This design was run with a modified .lib file in place of the original IHP SG13G2 PDK's. Gate delays, capacitances and power were changed (see the excerpt below), so these are not the results of the original IHP SG13G2. The PDK's .lef, .gds and wire RC files are unchanged.

**config.mk**
```make
export PLATFORM = ihp-sg13g2
export DESIGN_NAME = control_unit
export DESIGN_NICKNAME = d
export VERILOG_FILES = /design/src/rtl/cu_pkg.sv /design/src/rtl/control_unit.sv
export SDC_FILE = /design/constraint.sdc
export NUM_CORES = 1
export LEC_CHECK = 0
export ABC_AREA = 1
export BUFFER_PORTS_ARGS = -buffer_cell sg13g2_buf_4
export CAP_MARGIN = 20
export CORE_AREA = 20 20 83 86
export CTS_CLUSTER_DIAMETER = 50
export DETAILED_ROUTE_END_ITERATION = 10
export DIE_AREA = 0 0 103 106
export LIB_FILES = /design/modified/sg13g2_stdcell_typ_1p20V_25C.lib
export PLACE_DENSITY = 0.48
export SETUP_SLACK_MARGIN = 0.4
export SYNTH_ARGS = -nofsm -noshare
export SYNTH_HDL_FRONTEND = slang
export SYNTH_SLANG_ARGS = --single-unit
```
**constraint.sdc**
```tcl
create_clock -name clk -period 0.8 [get_ports clk]
set_input_delay 0.16 -clock clk [delete_from_list [all_inputs] [get_ports clk]]
set_output_delay 0.16 -clock clk [all_outputs]
set_load 0.005 [all_outputs]
```
**src/rtl/cu_pkg.sv**
```systemverilog
// Shared opcode encodings, ALU function codes and the decoded control bundle
// for the decode-stage control unit.
package cu_pkg;

    localparam int unsigned OPW  = 9;
    localparam int unsigned ALUW = 4;

    localparam logic [OPW-1:0] NOP_OP  = 9'h000;
    localparam logic [OPW-1:0] SETC_OP = 9'h001;
    localparam logic [OPW-1:0] CLRC_OP = 9'h002;
    localparam logic [OPW-1:0] NOT_OP  = 9'h020;
    localparam logic [OPW-1:0] INC_OP  = 9'h021;
    localparam logic [OPW-1:0] DEC_OP  = 9'h022;
    localparam logic [OPW-1:0] OUT_OP  = 9'h023;
    localparam logic [OPW-1:0] IN_OP   = 9'h024;
    localparam logic [OPW-1:0] MOV_OP  = 9'h040;
    localparam logic [OPW-1:0] ADD_OP  = 9'h041;
    localparam logic [OPW-1:0] SUB_OP  = 9'h042;
    localparam logic [OPW-1:0] AND_OP  = 9'h043;
    localparam logic [OPW-1:0] OR_OP   = 9'h044;
    localparam logic [OPW-1:0] SHL_OP  = 9'h045;
    localparam logic [OPW-1:0] SHR_OP  = 9'h046;
    localparam logic [OPW-1:0] PUSH_OP = 9'h060;
    localparam logic [OPW-1:0] POP_OP  = 9'h061;
    localparam logic [OPW-1:0] LDM_OP  = 9'h062;
    localparam logic [OPW-1:0] LDD_OP  = 9'h063;
    localparam logic [OPW-1:0] STD_OP  = 9'h064;
    localparam logic [OPW-1:0] JZ_OP   = 9'h080;
    localparam logic [OPW-1:0] JN_OP   = 9'h081;
    localparam logic [OPW-1:0] JC_OP   = 9'h082;
    localparam logic [OPW-1:0] JMP_OP  = 9'h084;
    localparam logic [OPW-1:0] CALL_OP = 9'h086;
    localparam logic [OPW-1:0] RET_OP  = 9'h088;

    localparam logic [ALUW-1:0] ALU_NOP   = 4'b0000;
    localparam logic [ALUW-1:0] ALU_SETC  = 4'b0001;
    localparam logic [ALUW-1:0] ALU_CLRC  = 4'b0010;
    localparam logic [ALUW-1:0] ALU_PASS  = 4'b0011;
    localparam logic [ALUW-1:0] ALU_PASSB = 4'b0100;
    localparam logic [ALUW-1:0] ALU_NOT   = 4'b0101;
    localparam logic [ALUW-1:0] ALU_INC   = 4'b0110;
    localparam logic [ALUW-1:0] ALU_DEC   = 4'b0111;
    localparam logic [ALUW-1:0] ALU_ADD   = 4'b1000;
    localparam logic [ALUW-1:0] ALU_SUB   = 4'b1001;
    localparam logic [ALUW-1:0] ALU_AND   = 4'b1010;
    localparam logic [ALUW-1:0] ALU_OR    = 4'b1011;
    localparam logic [ALUW-1:0] ALU_SHL   = 4'b1100;
    localparam logic [ALUW-1:0] ALU_SHR   = 4'b1101;

    typedef struct packed {
        logic            branch;
        logic            data_read;
        logic            data_write;
        logic            dmr;
        logic            dmw;
        logic            ioe;
        logic            ior;
        logic            iow;
        logic            stack_op;
        logic            push_pop;
        logic            pass_imm;
        logic [ALUW-1:0] alu;
    } ctrl_t;

endpackage

```
**src/rtl/control_unit.sv**
```systemverilog
// Decode-stage control unit: combinational opcode-to-strobe decode feeding ID/EX,
// plus a sticky registered flag recording any undefined opcode seen.
module control_unit
    import cu_pkg::*;
(
    input  logic            clk,
    input  logic            rst_n,
    input  logic [OPW-1:0]  opcode,
    output logic            branch,
    output logic            data_read,
    output logic            data_write,
    output logic            DMR,
    output logic            DMW,
    output logic            IOE,
    output logic            IOR,
    output logic            IOW,
    output logic            stack_operation,
    output logic            push_pop,
    output logic            pass_immediate,
    output logic [ALUW-1:0] alu_function,
    output logic            illegal_op
);

    ctrl_t ctrl_c;
    logic  legal_c;
    logic  illegal_d;
    logic  illegal_q;

    // Opcode decode; undefined encodings fall to the default arm as a NOP.
    always_comb begin
        ctrl_c  = '0;
        legal_c = 1'b1;
        case (opcode)
            NOP_OP:  ctrl_c.alu = ALU_NOP;
            SETC_OP: ctrl_c.alu = ALU_SETC;
            CLRC_OP: ctrl_c.alu = ALU_CLRC;
            NOT_OP, INC_OP, DEC_OP,
            MOV_OP, ADD_OP, SUB_OP, AND_OP, OR_OP, SHL_OP, SHR_OP: begin
                ctrl_c.data_read  = 1'b1;
                ctrl_c.data_write = 1'b1;
                case (opcode)
                    NOT_OP:  ctrl_c.alu = ALU_NOT;
                    INC_OP:  ctrl_c.alu = ALU_INC;
                    DEC_OP:  ctrl_c.alu = ALU_DEC;
                    MOV_OP:  ctrl_c.alu = ALU_PASS;
                    ADD_OP:  ctrl_c.alu = ALU_ADD;
                    SUB_OP:  ctrl_c.alu = ALU_SUB;
                    AND_OP:  ctrl_c.alu = ALU_AND;
                    OR_OP:   ctrl_c.alu = ALU_OR;
                    SHL_OP:  ctrl_c.alu = ALU_SHL;
                    default: ctrl_c.alu = ALU_SHR;
                endcase
            end
            OUT_OP: begin
                ctrl_c.data_read = 1'b1;
                ctrl_c.ioe       = 1'b1;
                ctrl_c.iow       = 1'b1;
                ctrl_c.alu       = ALU_PASSB;
            end
            IN_OP: begin
                ctrl_c.data_write = 1'b1;
                ctrl_c.ioe        = 1'b1;
                ctrl_c.ior        = 1'b1;
                ctrl_c.alu        = ALU_NOP;
            end
            PUSH_OP: begin
                ctrl_c.data_read = 1'b1;
                ctrl_c.dmw       = 1'b1;
                ctrl_c.stack_op  = 1'b1;
                ctrl_c.push_pop  = 1'b1;
                ctrl_c.alu       = ALU_PASSB;
            end
            POP_OP: begin
                ctrl_c.data_write = 1'b1;
                ctrl_c.dmr        = 1'b1;
                ctrl_c.stack_op   = 1'b1;
                ctrl_c.alu        = ALU_NOP;
            end
            LDM_OP: begin
                ctrl_c.data_write = 1'b1;
                ctrl_c.dmr        = 1'b1;
                ctrl_c.pass_imm   = 1'b1;
                ctrl_c.alu        = ALU_PASS;
            end
            LDD_OP: begin
                ctrl_c.data_read  = 1'b1;
                ctrl_c.data_write = 1'b1;
                ctrl_c.dmr        = 1'b1;
                ctrl_c.alu        = ALU_PASS;
            end
            STD_OP: begin
                ctrl_c.data_read = 1'b1;
                ctrl_c.dmw       = 1'b1;
                ctrl_c.alu       = ALU_PASS;
            end
            JZ_OP, JN_OP, JC_OP: begin
                ctrl_c.branch    = 1'b1;
                ctrl_c.data_read = 1'b1;
                ctrl_c.alu       = ALU_PASSB;
            end
            JMP_OP, CALL_OP: begin
                ctrl_c.branch = 1'b1;
                ctrl_c.alu    = ALU_PASSB;
            end
            RET_OP: begin
                ctrl_c.branch = 1'b1;
                ctrl_c.alu    = ALU_NOP;
            end
            default: begin
                ctrl_c  = '0;
                legal_c = 1'b0;
            end
        endcase
    end

    assign illegal_d = illegal_q | ~legal_c;

    // Sticky debug flag; only a reset clears it.
    always_ff @(posedge clk or negedge rst_n) begin
        if (!rst_n) begin
            illegal_q <= 1'b0;
        end else begin
            illegal_q <= illegal_d;
        end
    end

    assign branch          = ctrl_c.branch;
    assign data_read       = ctrl_c.data_read;
    assign data_write      = ctrl_c.data_write;
    assign DMR             = ctrl_c.dmr;
    assign DMW             = ctrl_c.dmw;
    assign IOE             = ctrl_c.ioe;
    assign IOR             = ctrl_c.ior;
    assign IOW             = ctrl_c.iow;
    assign stack_operation = ctrl_c.stack_op;
    assign push_pop        = ctrl_c.push_pop;
    assign pass_immediate  = ctrl_c.pass_imm;
    assign alu_function    = ctrl_c.alu;
    assign illegal_op      = illegal_q;

endmodule

```
**ihp-sg13g2_excerpts/config.mk**
```make
# Excerpt of ihp-sg13g2/config.mk
# A value set with ?= is a default, which the design's own settings replace.
export DONT_USE_CELLS += \
sg13g2_lgcp_1 \
sg13g2_sighold \
sg13g2_slgcp_1 \
sg13g2_dfrbp_2
export MIN_ROUTING_LAYER    ?= Metal2
export MAX_ROUTING_LAYER    ?= Metal5
```
**ihp-sg13g2_excerpts/tech.lef**
```lef
# Excerpt of ihp-sg13g2/lef/sg13g2_tech.lef
LAYER Metal1
  TYPE ROUTING ;
  DIRECTION HORIZONTAL ;
  PITCH 0.42 ;
  WIDTH 0.16 ;
END Metal1
LAYER Metal2
  TYPE ROUTING ;
  DIRECTION VERTICAL ;
  PITCH 0.48 ;
  WIDTH 0.20 ;
END Metal2
LAYER Metal3
  TYPE ROUTING ;
  DIRECTION HORIZONTAL ;
  PITCH 0.42 ;
  WIDTH 0.20 ;
END Metal3
LAYER Metal4
  TYPE ROUTING ;
  DIRECTION VERTICAL ;
  PITCH 0.48 ;
  WIDTH 0.20 ;
END Metal4
LAYER Metal5
  TYPE ROUTING ;
  DIRECTION HORIZONTAL ;
  PITCH 0.42 ;
  WIDTH 0.20 ;
END Metal5
# Excerpt of ihp-sg13g2/lef/sg13g2_stdcell.lef
SITE CoreSite
  CLASS CORE ;
  SIZE 0.48 BY 3.78 ;
END CoreSite
```
**ihp-sg13g2_excerpts/setRC.tcl**
```tcl
# Excerpt of ihp-sg13g2/setRC.tcl
# Resistance in kohm and capacitance in pF, per um of wire. Final timing uses extracted values instead.
set_layer_rc -layer Metal2 -resistance 2.53519E-03 -capacitance 1.69121E-04
set_layer_rc -layer Metal3 -resistance 1.54329E-03 -capacitance 1.82832E-04
set_layer_rc -layer Metal4 -resistance 6.31424E-04 -capacitance 1.66454E-04
set_layer_rc -layer Metal5 -resistance 6.84051E-04 -capacitance 8.57431E-05
set_wire_rc -signal -resistance 2.07259E-03 -capacitance 1.73072E-04
set_wire_rc -clock -resistance 2.48603E-03 -capacitance 1.44812E-04
```
**ihp-sg13g2_excerpts/modified/cells.lib**
```liberty
/* Modified .lib (not the original IHP SG13G2 values) */
/* Excerpt of the modified library that the flow read. It holds, for a selection of cell families,
   the type with the most instances after synthesis of the first run. Some cells of the worst setup
   path after synthesis of the first run are included. Some of that path's arcs have their delay
   table, with only the index points near the path's slews and loads. The other tables are samples,
   cut to their first index points. Everything else is left out. */
/* /design/modified/sg13g2_stdcell_typ_1p20V_25C.lib (modified) */
library (sg13g2_stdcell_typ_1p20V_25C) {
  delay_model : table_lookup;
  capacitive_load_unit (1,pf);
  leakage_power_unit : "1pW";
  time_unit : "1ns";
  voltage_unit : "1V";
  input_threshold_pct_fall : 50;
  input_threshold_pct_rise : 50;
  nom_voltage : 1.2;
  output_threshold_pct_fall : 50;
  output_threshold_pct_rise : 50;
  slew_lower_threshold_pct_fall : 20;
  slew_lower_threshold_pct_rise : 20;
  slew_upper_threshold_pct_fall : 80;
  slew_upper_threshold_pct_rise : 80;
  power_lut_template (POWER_7x7ds1) {
    variable_1 : input_transition_time;
    variable_2 : total_output_net_capacitance;
  }
  lu_table_template (TIMING_DELAY_7x7ds1) {
    variable_1 : input_net_transition;
    variable_2 : total_output_net_capacitance;
  }
  cell (sg13g2_a21oi_1) {
    area : 9.072;
    cell_leakage_power : 68.6862;
    pin (Y) {
      direction : "output";
      function : "!((A1*A2)+B1)";
      timing () {
        related_pin : "A1";
        timing_sense : negative_unate;
        timing_type : combinational;
        cell_rise (TIMING_DELAY_7x7ds1) {
          index_1 ("0.0186, 0.0966");
          index_2 ("0.001, 0.0234, 0.039");
          values ( \
            "0.0248624, 0.0947126, 0.14243", \
            "0.0385033, 0.111916, 0.159858" \
          );
        }
      }
    }
    pin (A1) {
      direction : "input";
      capacitance : 0.00244128;
    }
    pin (A2) {
      direction : "input";
      capacitance : 0.00247009;
    }
    pin (B1) {
      direction : "input";
      capacitance : 0.00233141;
    }
  }
  cell (sg13g2_buf_16) {
    area : 45.36;
    cell_leakage_power : 1163.73;
    pin (X) {
      direction : "output";
      function : "A";
      timing () {
        related_pin : "A";
        timing_sense : positive_unate;
        timing_type : combinational;
        cell_fall (TIMING_DELAY_7x7ds1) {
          index_1 ("0.0186, 0.0966, 0.174");
          index_2 ("0.001, 0.3744, 0.624");
          values ( \
            "0.0454485, 0.0932832, 0.119025", \
            "0.072113, 0.120879, 0.146557", \
            "0.0898171, 0.140054, 0.165818" \
          );
        }
      }
    }
    pin (A) {
      direction : "input";
      capacitance : 0.0141514;
    }
  }
  cell (sg13g2_dfrbpq_1) {
    area : 48.9888;
    cell_leakage_power : 245.048;
    pin (Q) {
      direction : "output";
      function : "IQ";
      timing () {
        related_pin : "CLK";
        timing_sense : non_unate;
        timing_type : rising_edge;
        cell_rise (TIMING_DELAY_7x7ds1) {
          index_1 ("0.0186, 0.0966, 0.174");
          index_2 ("0.001, 0.0234");
          values ( \
            "0.090661, 0.128502", \
            "0.112452, 0.150627", \
            "0.12734, 0.165445" \
          );
        }
      }
    }
    pin (CLK) {
      direction : "input";
      capacitance : 0.00268659;
    }
    pin (D) {
      direction : "input";
      capacitance : 0.00137703;
    }
    pin (RESET_B) {
      direction : "input";
      capacitance : 0.00493406;
    }
    ff (IQ,IQN) {
      clear : "RESET_B'";
      clocked_on : "CLK";
      next_state : "D";
    }
  }
  cell (sg13g2_inv_1) {
    area : 5.4432;
    cell_leakage_power : 47.2524;
    pin (Y) {
      direction : "output";
      function : "!(A)";
      internal_power () {
        related_pin : "A";
        rise_power (POWER_7x7ds1) {
          index_1 ("0.0186, 0.0966, 0.174");
          index_2 ("0.001, 0.0234");
          values ( \
            "0.00136653, 0.00175728", \
            "0.00136613, 0.00153977", \
            "0.00153126, 0.00148964" \
          );
        }
      }
    }
    pin (A) {
      direction : "input";
      capacitance : 0.00332624;
    }
  }
  cell (sg13g2_inv_2) {
    area : 7.2576;
    pin (Y) {
      direction : "output";
      function : "!(A)";
      timing () {
        related_pin : "A";
        timing_sense : negative_unate;
        timing_type : combinational;
        cell_rise (TIMING_DELAY_7x7ds1) {
          index_1 ("0.0186, 0.0966");
          index_2 ("0.001, 0.0468");
          values ( \
            "0.0148419, 0.0699707", \
            "0.0279407, 0.105174" \
          );
        }
      }
    }
    pin (A) {
      direction : "input";
      capacitance : 0.00658286;
    }
  }
  cell (sg13g2_nand2_1) {
    area : 7.2576;
    cell_leakage_power : 68.2463;
    pin (Y) {
      direction : "output";
      function : "!(A*B)";
      internal_power () {
        related_pin : "B";
        rise_power (POWER_7x7ds1) {
          index_1 ("0.0186, 0.0966");
          index_2 ("0.001, 0.0234");
          values ( \
            "0.00159206, 0.00171248", \
            "0.00146756, 0.00160138" \
          );
        }
      }
    }
    pin (A) {
      direction : "input";
      capacitance : 0.00256848;
    }
    pin (B) {
      direction : "input";
      capacitance : 0.00265053;
    }
  }
  cell (sg13g2_nand2_2) {
    area : 10.8864;
    pin (Y) {
      direction : "output";
      function : "!(A*B)";
      timing () {
        related_pin : "A";
        timing_sense : negative_unate;
        timing_type : combinational;
        cell_fall (TIMING_DELAY_7x7ds1) {
          index_1 ("0.0186, 0.0966");
          index_2 ("0.001, 0.0468, 0.078");
          values ( \
            "0.0138795, 0.0642435, 0.0974925", \
            "0.0243321, 0.0849425, 0.118596" \
          );
        }
      }
    }
    pin (A) {
      direction : "input";
      capacitance : 0.00497654;
    }
    pin (B) {
      direction : "input";
      capacitance : 0.00508469;
    }
  }
  cell (sg13g2_nor2_1) {
    area : 7.2576;
    cell_leakage_power : 35.6571;
    pin (Y) {
      direction : "output";
      function : "!(A+B)";
      internal_power () {
        related_pin : "B";
        rise_power (POWER_7x7ds1) {
          index_1 ("0.0186, 0.0966");
          index_2 ("0.001, 0.0234, 0.039");
          values ( \
            "0.0021685, 0.0025741, 0.00257653", \
            "0.00208752, 0.0023282, 0.00236268" \
          );
        }
      }
    }
    pin (A) {
      direction : "input";
      capacitance : 0.00255417;
    }
    pin (B) {
      direction : "input";
      capacitance : 0.00245201;
    }
  }
  cell (sg13g2_nor2_2) {
    area : 10.8864;
    pin (Y) {
      direction : "output";
      function : "!(A+B)";
      timing () {
        related_pin : "A";
        timing_sense : negative_unate;
        timing_type : combinational;
        cell_rise (TIMING_DELAY_7x7ds1) {
          index_1 ("0.0186, 0.0966, 0.174");
          index_2 ("0.001, 0.0234");
          values ( \
            "0.0236368, 0.0637218", \
            "0.0376369, 0.0821388", \
            "0.0447542, 0.096438" \
          );
        }
      }
    }
    pin (A) {
      direction : "input";
      capacitance : 0.00487479;
    }
    pin (B) {
      direction : "input";
      capacitance : 0.00470763;
    }
  }
  cell (sg13g2_o21ai_1) {
    area : 9.072;
    cell_leakage_power : 112.71;
    pin (Y) {
      direction : "output";
      function : "!((A1+A2)*B1)";
      timing () {
        related_pin : "A1";
        timing_sense : negative_unate;
        timing_type : combinational;
        cell_rise (TIMING_DELAY_7x7ds1) {
          index_1 ("0.0186, 0.0966");
          index_2 ("0.001, 0.0234");
          values ( \
            "0.0367628, 0.122995", \
            "0.0524416, 0.140818" \
          );
        }
      }
    }
    pin (A1) {
      direction : "input";
      capacitance : 0.00286582;
    }
    pin (A2) {
      direction : "input";
      capacitance : 0.00283951;
    }
    pin (B1) {
      direction : "input";
      capacitance : 0.00272819;
    }
  }
}
```
Results with the modified .lib:
The excerpt's cells in the synthesized netlist of the first run:

Instances and area
* nand2_1: number 31, area 225.0 µm²
* nor2_1: number 19, area 137.9 µm²
* inv_1: number 10, area 54.4 µm²
* nand2_2: number 8, area 87.1 µm²
* nor2_2: number 6, area 65.3 µm²
* a21oi_1: number 4, area 36.3 µm²
* o21ai_1: number 4, area 36.3 µm²
* dfrbpq_1: number 1, area 49.0 µm²
* buf_16: number 1, area 45.4 µm²
* inv_2: number 1, area 7.3 µm²
* other types (8): number 24, area 232.2 µm²
* total: number 109, area 976.1 µm²

Slew, load and delay along the worst setup path after synthesis of the first run:

OpenSTA, ideal clock, no wires.

* kind: input to output
* arrival at the input port: 0.1600 ns

Arc by arc
* buf_16: arc A->X, edge in and out fall->fall, slew at the input 0.0000 ns, load 0.0378 pF, cell delay 0.0438 ns, arrival at the output 0.2038 ns
* nor2_2: arc A->Y, edge in and out fall->rise, slew at the input 0.0161 ns, load 0.0108 pF, cell delay 0.0406 ns, arrival at the output 0.2444 ns
* nand2_2: arc A->Y, edge in and out rise->fall, slew at the input 0.0368 ns, load 0.0089 pF, cell delay 0.0254 ns, arrival at the output 0.2698 ns
* inv_2: arc A->Y, edge in and out fall->rise, slew at the input 0.0209 ns, load 0.0083 pF, cell delay 0.0241 ns, arrival at the output 0.2939 ns
* nand2_1: arc B->Y, edge in and out rise->fall, slew at the input 0.0205 ns, load 0.0070 pF, cell delay 0.0304 ns, arrival at the output 0.3242 ns
* nand2_1: arc B->Y, edge in and out fall->rise, slew at the input 0.0278 ns, load 0.0049 pF, cell delay 0.0205 ns, arrival at the output 0.3447 ns
* nor2_1: arc B->Y, edge in and out rise->fall, slew at the input 0.0175 ns, load 0.0025 pF, cell delay 0.0151 ns, arrival at the output 0.3598 ns
* nand2_1: arc A->Y, edge in and out fall->rise, slew at the input 0.0136 ns, load 0.0052 pF, cell delay 0.0166 ns, arrival at the output 0.3764 ns
* nand2_1: arc A->Y, edge in and out rise->fall, slew at the input 0.0195 ns, load 0.0025 pF, cell delay 0.0184 ns, arrival at the output 0.3948 ns
* nand2_1: arc A->Y, edge in and out fall->rise, slew at the input 0.0143 ns, load 0.0026 pF, cell delay 0.0130 ns, arrival at the output 0.4079 ns
* nand2_1: arc A->Y, edge in and out rise->fall, slew at the input 0.0137 ns, load 0.0050 pF, cell delay 0.0226 ns, arrival at the output 0.4305 ns

* arrival time: 0.4305 ns
* data required time: 0.6400 ns
* slack: 0.2095 ns

Results with the modified .lib:
==> reports/summary.txt, run 1 <==
Comb power frac - 0.707
Crit path cell chain - buf_8, inv_2, nand2_2, a21oi_2, buf_2, nand2_2, nand2_1, nor2b_1, nand3_1, nand2_2, nand2_2, buf_8
Synth Instances - 109
Cell variety after synth - 18
Worst Path Max Fanout - 7
Design Area, Final - 1903 um2
Layout cell share with drive strength beyond 1 - 0.5500
Post-layout net count - 173
Fin Hold WS - 0.1734 ns
Max FFs per register - 1
Actual slew at the worst max-slew pin - 0.1042 ns
Vias in the first global route - 790
Synth area leaders - nand2_1 23%, nor2_1 14%, nand2_2 8.9%
Worst Skew - 0 ns
Area of the die - 10920 um2
Post-synthesis sequential area ratio - 0.05019
Congestion Overflow GR - 0
Clock latency on the worst-skew pair - 0 ns
Total routed wirelength - 3207 um
Unrepaired setup endpoints after global routing - yes
Max-cap viol count - 0
Final WS setup - 0.08382 ns
Row cnt - 16
Max-slew violation count - 0
Max-fanout violation count - 0
Area post-placement - 1377 um2
Worst hold path stage count - 2
Multi-input gate area - 941.7 um2
Fill cell total of the finished layout - 254
Tot GR Track Use - 0.03911
First-pass GRT wire length - 4896 um
RR Startpoint - illegal_op$_DFF_PN0_
Max-slew headroom - 0.9584
Sequential cell power - 62.7 uW
Min cycle time layout - 0.7162 ns
Final setup fails - 0
Post-Syn Nets - 120
Hold Vio Cnt, Final - 0
Die width - 103 um
Largest net degree at the start of global routing - 9
Core Util, Final - 0.5043
Core Region - 3774 um2
# Taps - 0
Clock transition at path regs - 0 ns
R2R cell count - 2
CP arrival - 0.56 ns
Fin crit share - 0.8952
Initial antenna violation count - 0
Pre-CTS WS - 0.07316 ns
Int Power - 143.3 uW
N_diodes - 0
Via count - 789
Ys flop type - dfrbpq_1
Kind of end point of the critical path - primary output
Area growth, synth to finish - 94.98%
Syn avg cell area - 8.955 um2
Design Power - 214.4 uW
Critical Path RT - 0.64 ns
HPWL Detailed - 2597 um
I/O pin count - 27
Top cell type's share of synthesized area - 0.2305
CP Class - in -> out
IO Port Bufs - 26
Sw Pwr - 71.01 uW
Synth area leader - nand2_1
Worst VDD drop - 1.098 mV
GP Congestion - 0.5071
CP startpoint kind - primary input
Hold Crit Start - illegal_op$_DFF_PN0_
Top-count cell post-synth - nand2_1
Slowest-stage cell, CP - nand3_1
Reg power frac - 0.292
P_comb - 152 uW
Top Consumer - combinational cells
Cell mode on critical path - nand2_2
Final std cells w/o fill - 160
DRT Pass-1 Iters - 4
Leading cell types by count after synthesis - 31 x nand2_1, 19 x nor2_1, 10 x inv_1, 8 x nand2_2, 8 x nand3_1
CP startpoint - opcode[1]
WL per Instance - 20.04 um
Drt first-iter violations - 22
Synthesized area - 976.1 um2
Outcome - finished, final reports clean
Setup Total Neg Slack - 0 ns
Power per cell area - 112.6 nW/um2
Crit-path max cell delay - 0.06 ns
Syn. warnings - 1
FMAX - 1396 MHz
Cells after DPL - 134
Chip Height - 106 um
Reg area - 48.99 um2
Detail Route Antenna Nets - 0
P_leak - 76.35 nW
Starting Density - 0.2587
FF-to-FF setup slack - 0.58 ns
Post-CTS Hold Buffers - 0
DRC viols - 0
Sw frac - 0.3313
Hold crit path type - reg -> reg
Vias/cell - 4.931
Yosys reg bits - 1
[cell usage in the layout, fill, tap and decap left out, drive strengths merged]
| cell | count |
|---|---|
| nand2b | 4 |
| inv | 12 |
| buf | 52 |
| nand3 | 8 |
| dfrbpq | 1 |
| o21ai | 4 |
| a21oi | 5 |
| nand2 | 39 |
| nor3 | 1 |
| nor2 | 25 |
| a21o | 1 |
| nor2b | 6 |
| nand4 | 2 |
[cells by family (layout without fill, tap and decap cells)]
| kind of cell | after synthesis | after routing | synth area share |
|---|---|---|---|
| compound gates | 10 | 10 | 0.1022 |
| buf+inv | 13 | 64 | 0.1208 |
| flops | 1 | 1 | 0.05019 |
| simple gates | 85 | 85 | 0.7268 |
[timing repair]
item	4_1_cts	5_1_grt
setup buffers	13	13
gates resized for setup	32	16
setup endpoints to repair	16	16
endpoints found under the hold margin	0	0
pin swaps	23	18
[power by group through the flow]
stage / Clock [mW] / Combinational, mW / Sequential (mW)
after global routing: 0 / 0.166 / 0.0626
after global placement: 0 / 0.104 / 0.0627
after detailed placement: 0 / 0.104 / 0.0627
after floorplan: 0 / 0.0611 / 0.0627
after CTS: 0 / 0.129 / 0.0627
[layer usage]
| layer | share of wire | global-route usage | wire length, um |
|---|---|---|---|
| Metal5 | 0 | 0 | 0 |
| Metal4 | 0.025 | 0 | 81 |
| Metal3 | 0.41 | 0.05727 | 1319 |
| Metal2 | 0.56 | 0.1067 | 1806 |
[cell type report]
cell class | instances | share of cell area
flip-flops and latches | 1 | 0.02574
repair buffers | 52 | 0.4347
multi-input cells | 95 | 0.4948
inverters | 12 | 0.04480
[path summary, 6_finish.rpt]
path | end
max in group asynchronous | illegal_op$_DFF_PN0_
min in group asynchronous | illegal_op$_DFF_PN0_
setup reg to reg | illegal_op$_DFF_PN0_
hold reg to reg | illegal_op$_DFF_PN0_
hold / removal | illegal_op$_DFF_PN0_
setup / recovery | alu_function[2]
[worst max-delay path: cells and delay by family]
family	cells	cell delay, ns
buffers and inverters	4	0.17
AOI/OAI and AO/OA	1	0.03
and+or+nand+nor	7	0.20
No activity file was read; power rests on OpenSTA's default activity.
==> inputs of run 2 (changes only) <==
- PLACE_DENSITY: 0.48 -> not set
- PLACE_DENSITY_LB_ADDON: not set -> 0.1
Results with the modified .lib:
==> reports/summary.txt, run 2 (synthesized netlist as in run 1, its figures left out) <==
Max FFs per register - 1
P_leak - 75.93 nW
Power per cell area - 116.9 nW/um2
Min cycle time layout - 0.7077 ns
Hold Vio Cnt, Final - 0
Outcome - finished, final reports clean
Sw Pwr - 73.28 uW
WL per Instance - 19.45 um
Reg power frac - 0.295
Max-slew violation count - 0
Setup Total Neg Slack - 0 ns
Top Consumer - combinational cells
Layout cell share with drive strength beyond 1 - 0.5253
Final WS setup - 0.09231 ns
Clock transition at path regs - 0 ns
Comb power frac - 0.704
CP startpoint kind - primary input
First-pass GRT wire length - 4975 um
Clock latency on the worst-skew pair - 0 ns
Max-fanout violation count - 0
Tot GR Track Use - 0.03998
Worst hold path stage count - 2
Core Region - 3774 um2
N_diodes - 0
Area of the die - 10920 um2
Sequential cell power - 62.7 uW
P_comb - 150 uW
Pre-CTS WS - 0.05383 ns
Initial antenna violation count - 0
Critical Path RT - 0.64 ns
Worst Path Max Fanout - 5
Post-CTS Hold Buffers - 0
Largest net degree at the start of global routing - 9
Area post-placement - 1377 um2
Total routed wirelength - 3073 um
Congestion Overflow GR - 0
Starting Density - 0.2587
Fin crit share - 0.8846
Reg area - 48.99 um2
Multi-input gate area - 925.3 um2
CP Class - in -> out
Max-slew headroom - 0.9589
Via count - 803
Max-cap viol count - 0
I/O pin count - 27
Int Power - 138.9 uW
Worst VDD drop - 0.7194 mV
Post-layout net count - 171
Drt first-iter violations - 52
Die width - 103 um
Chip Height - 106 um
Vias/cell - 5.082
# Taps - 0
DRC viols - 0
Most common library cell in the layout ignoring fill and taps - nand2_2
Unrepaired setup endpoints after global routing - yes
Design Power - 212.2 uW
DRT Pass-1 Iters - 4
Final setup fails - 0
Area growth, synth to finish - 86.06%
Kind of end point of the critical path - primary output
Detail Route Antenna Nets - 0
CP arrival - 0.55 ns
GP Congestion - 0.5181
FMAX - 1413 MHz
IO Port Bufs - 26
Most frequent cells in the layout - 21 x nand2_2, 20 x buf_1, 18 x nand2_1
R2R cell count - 2
Hold crit path type - reg -> reg
Sw frac - 0.3453
Row cnt - 16
Worst Skew - 0 ns
Vias in the first global route - 839
Design Area, Final - 1816 um2
Fill cell total of the finished layout - 267
HPWL Detailed - 2457 um
Actual slew at the worst max-slew pin - 0.1031 ns
Core Util, Final - 0.4813
-- run 2: changes by cell type in the layout (fill, tap and decap cells not counted), moves of 4 or more --
cell | before | now
buf_8 | 17 | 13
buf_4 | 7 | 12
nand2_2 | 26 | 21
nand2_1 | 13 | 18
-- run 2: cell type report --
| class | instances | share of cell area |
|---|---|---|
| timing repair buffer | 50 | 0.4096 |
| inverter | 12 | 0.05395 |
| sequential | 1 | 0.02697 |
| multi-input combinational | 95 | 0.5095 |
-- run 2: final timing paths --
check                                             to            startpoint  slack, ns
worst min-delay path            illegal_op$_DFF_PN0_  illegal_op$_DFF_PN0_       0.16
worst max register to register  illegal_op$_DFF_PN0_  illegal_op$_DFF_PN0_       0.59
worst max-delay path                  pass_immediate             opcode[4]       0.09
max in group asynchronous       illegal_op$_DFF_PN0_                 rst_n       0.52
worst min register to register  illegal_op$_DFF_PN0_  illegal_op$_DFF_PN0_       0.16
min in group asynchronous       illegal_op$_DFF_PN0_                 rst_n       0.27
-- run 2: through the flow --
stage	std cells	hold WS (ns)
2_1_floorplan	109	0.1607
3_3_place_gp	134	0.1627
3_5_place_dp	134	0.1634
4_1_cts	152	0.1644
5_1_grt	158	0.1769
6_report	158	0.1620
-- run 2: power by group through the flow --
stage                     combinational, mW  sequential [mW]  clock, mW
after global routing                  0.163           0.0627          0
after detailed placement              0.104           0.0627          0
after CTS                             0.140           0.0627          0
after global placement                0.105           0.0627          0
after floorplan                      0.0611           0.0627          0
-- run 2: worst max-delay path, cell delays in order --
cell	delay, ns
buf_16	0.04
nor2_2	0.06
buf_1	0.05
nand3_1	0.06
nor2_2	0.05
inv_2	0.03
nor2_2	0.04
buf_8	0.05
-- run 2: per-layer routing --
| layer | track usage | wire length, um |
|---|---|---|
| Metal4 | 0 | 36 |
| Metal2 | 0.1057 | 1728 |
| Metal5 | 0 | 0 |
| Metal3 | 0.06090 | 1308 |
-- run 2: timing repair --
item / in CTS / in global routing
pin swaps: 17 / 15
gates resized for setup: 30 / 11
gates cloned: 0 / 0
setup endpoints to repair: 16 / 16
setup buffers: 18 / 6
==> inputs of run 3 (changes only) <==
==> constraint.sdc (replaced) <==
create_clock -name clk -period 0.8 [get_ports clk]
set_input_delay 0.16 -clock clk [delete_from_list [all_inputs] [get_ports clk]]
set_output_delay 0.16 -clock clk [all_outputs]
set_load 0.02 [all_outputs]
Results with the modified .lib:
==> reports/summary.txt, run 3 (synthesized netlist as in run 1, its figures left out) <==
HPWL Detailed - 2459 um
Vias in the first global route - 802
Min cycle time layout - 0.7141 ns
Max-cap viol count - 0
Row cnt - 16
Hold crit path type - reg -> reg
Critical Path RT - 0.64 ns
Core Region - 3774 um2
Drt first-iter violations - 22
DRC viols - 0
Reg power frac - 0.289
Most frequent cells in the layout - 25 x nand2_2, 17 x nor2_2, 15 x buf_8
N_diodes - 0
Vias/cell - 5.046
Sw Pwr - 75.10 uW
GP Congestion - 0.5289
CP arrival - 0.55 ns
P_leak - 76.40 nW
I/O pin count - 27
Comb power frac - 0.711
Area growth, synth to finish - 88.29%
Via count - 767
Max FFs per register - 1
DRT Pass-1 Iters - 4
FMAX - 1400 MHz
Worst VDD drop - 0.6608 mV
Most common library cell in the layout ignoring fill and taps - nand2_2
Final WS setup - 0.08585 ns
Top Consumer - combinational cells
Detail Route Antenna Nets - 0
Fin crit share - 0.8927
Sequential cell power - 62.7 uW
Crit-path max cell delay - 0.07 ns
Outcome - finished, final reports clean
Congestion Overflow GR - 0
WL per Instance - 19.69 um
Worst Path Max Fanout - 5
Kind of end point of the critical path - primary output
Max-fanout violation count - 0
Max-slew violation count - 0
Unrepaired setup endpoints after global routing - yes
Int Power - 141.5 uW
Final setup fails - 0
Hold Vio Cnt, Final - 0
Clock transition at path regs - 0 ns
First-pass GRT wire length - 4910 um
Initial antenna violation count - 0
Layout cell share with drive strength beyond 1 - 0.5658
Chip Height - 106 um
Fill cell total of the finished layout - 263
Slowest-stage cell, CP - nor2_2
Total routed wirelength - 2993 um
Power per cell area - 117.9 nW/um2
Sw frac - 0.3466
P_comb - 154 uW
WP buf/inv - 4
CP Class - in -> out
Starting Density - 0.2587
Clock latency on the worst-skew pair - 0 ns
Die width - 103 um
Setup Total Neg Slack - 0 ns
Area of the die - 10920 um2
Post-CTS Hold Buffers - 0
Cell mode on critical path - nand2_2
Crit path max-delay family - simple AND/OR/NAND/NOR gates
Pre-CTS WS - 0.05236 ns
Worst Skew - 0 ns
IO Port Bufs - 26
Actual slew at the worst max-slew pin - 0.09734 ns
Tot GR Track Use - 0.03921
# Taps - 0
Crit path cell chain - buf_16, nor2_2, nand2_2, nor2_1, nand2_2, buf_1, inv_4, buf_4
Max-slew headroom - 0.9612
Post-layout net count - 165
Largest net degree at the start of global routing - 9
CP startpoint kind - primary input
[run 3: changes by cell type in the layout (fill, tap and decap cells not counted), sizes merged]
cell / before / now
buf: 50 / 44
[run 3: final cells by class]
type                       count  area, um2  share of cell area
sequential                     1      48.99             0.02665
timing repair buffer          44      749.3              0.4077
inverter                      12      105.2             0.05726
multi-input combinational     95      934.4              0.5084
[run 3: through the flow]
step	utilization	cells	hold slack (ns)	instance area, um2	power (mW)
after floorplan	-	109	0.1889	1060	0.1280
after global placement	0.3707	135	0.1628	1399	0.1711
after detailed placement	0.3707	135	0.1627	1399	0.1711
after CTS	0.4659	149	0.1637	1758	0.2082
after global routing	0.4870	152	0.1786	1838	0.2303
final	0.4870	152	0.1652	1838	0.2167
[run 3: path summary, 6_finish.rpt]
check	startpoint	slack, ns	cells past startpoint	endpoint
max	opcode[8]	0.09	8	push_pop
min	illegal_op$_DFF_PN0_	0.17	2	illegal_op$_DFF_PN0_
max reg2reg	illegal_op$_DFF_PN0_	0.59	2	illegal_op$_DFF_PN0_
min reg2reg	illegal_op$_DFF_PN0_	0.17	2	illegal_op$_DFF_PN0_
max in group asynchronous	rst_n	0.52	1	illegal_op$_DFF_PN0_
min in group asynchronous	rst_n	0.27	1	illegal_op$_DFF_PN0_
[run 3: routing by layer]
metal	wire (um)	vias up	global-route usage	part of all wire
Metal3	1320	8	0.05958	0.44
Metal2	1644	327	0.1039	0.55
Metal4	28	0	0	0.0094
Metal5	0	-	0	0
Metal1	-	432	-	-
[run 3: power by group through the flow]
stage,registers [mW],clock network (mW),logic (mW)
4_1_cts,0.0627,0,0.145
5_1_grt,0.0627,0,0.168
3_3_place_gp,0.0627,0,0.108
3_5_place_dp,0.0627,0,0.108
2_1_floorplan,0.0627,0,0.0653
[run 3: timing repair]
item                       CTS  global route
setup endpoints to repair   16            16
gates resized for setup     36             9
setup buffers               14             3
pin swaps                   18            16
[run 3: worst reg2reg max path: cells and delay by family, from the launching register on]
family | cells | stage delay, ns
AND/OR/NAND/NOR | 1 | 0.02
flip-flops | 1 | 0.09
buffers and inverters | 1 | 0.03
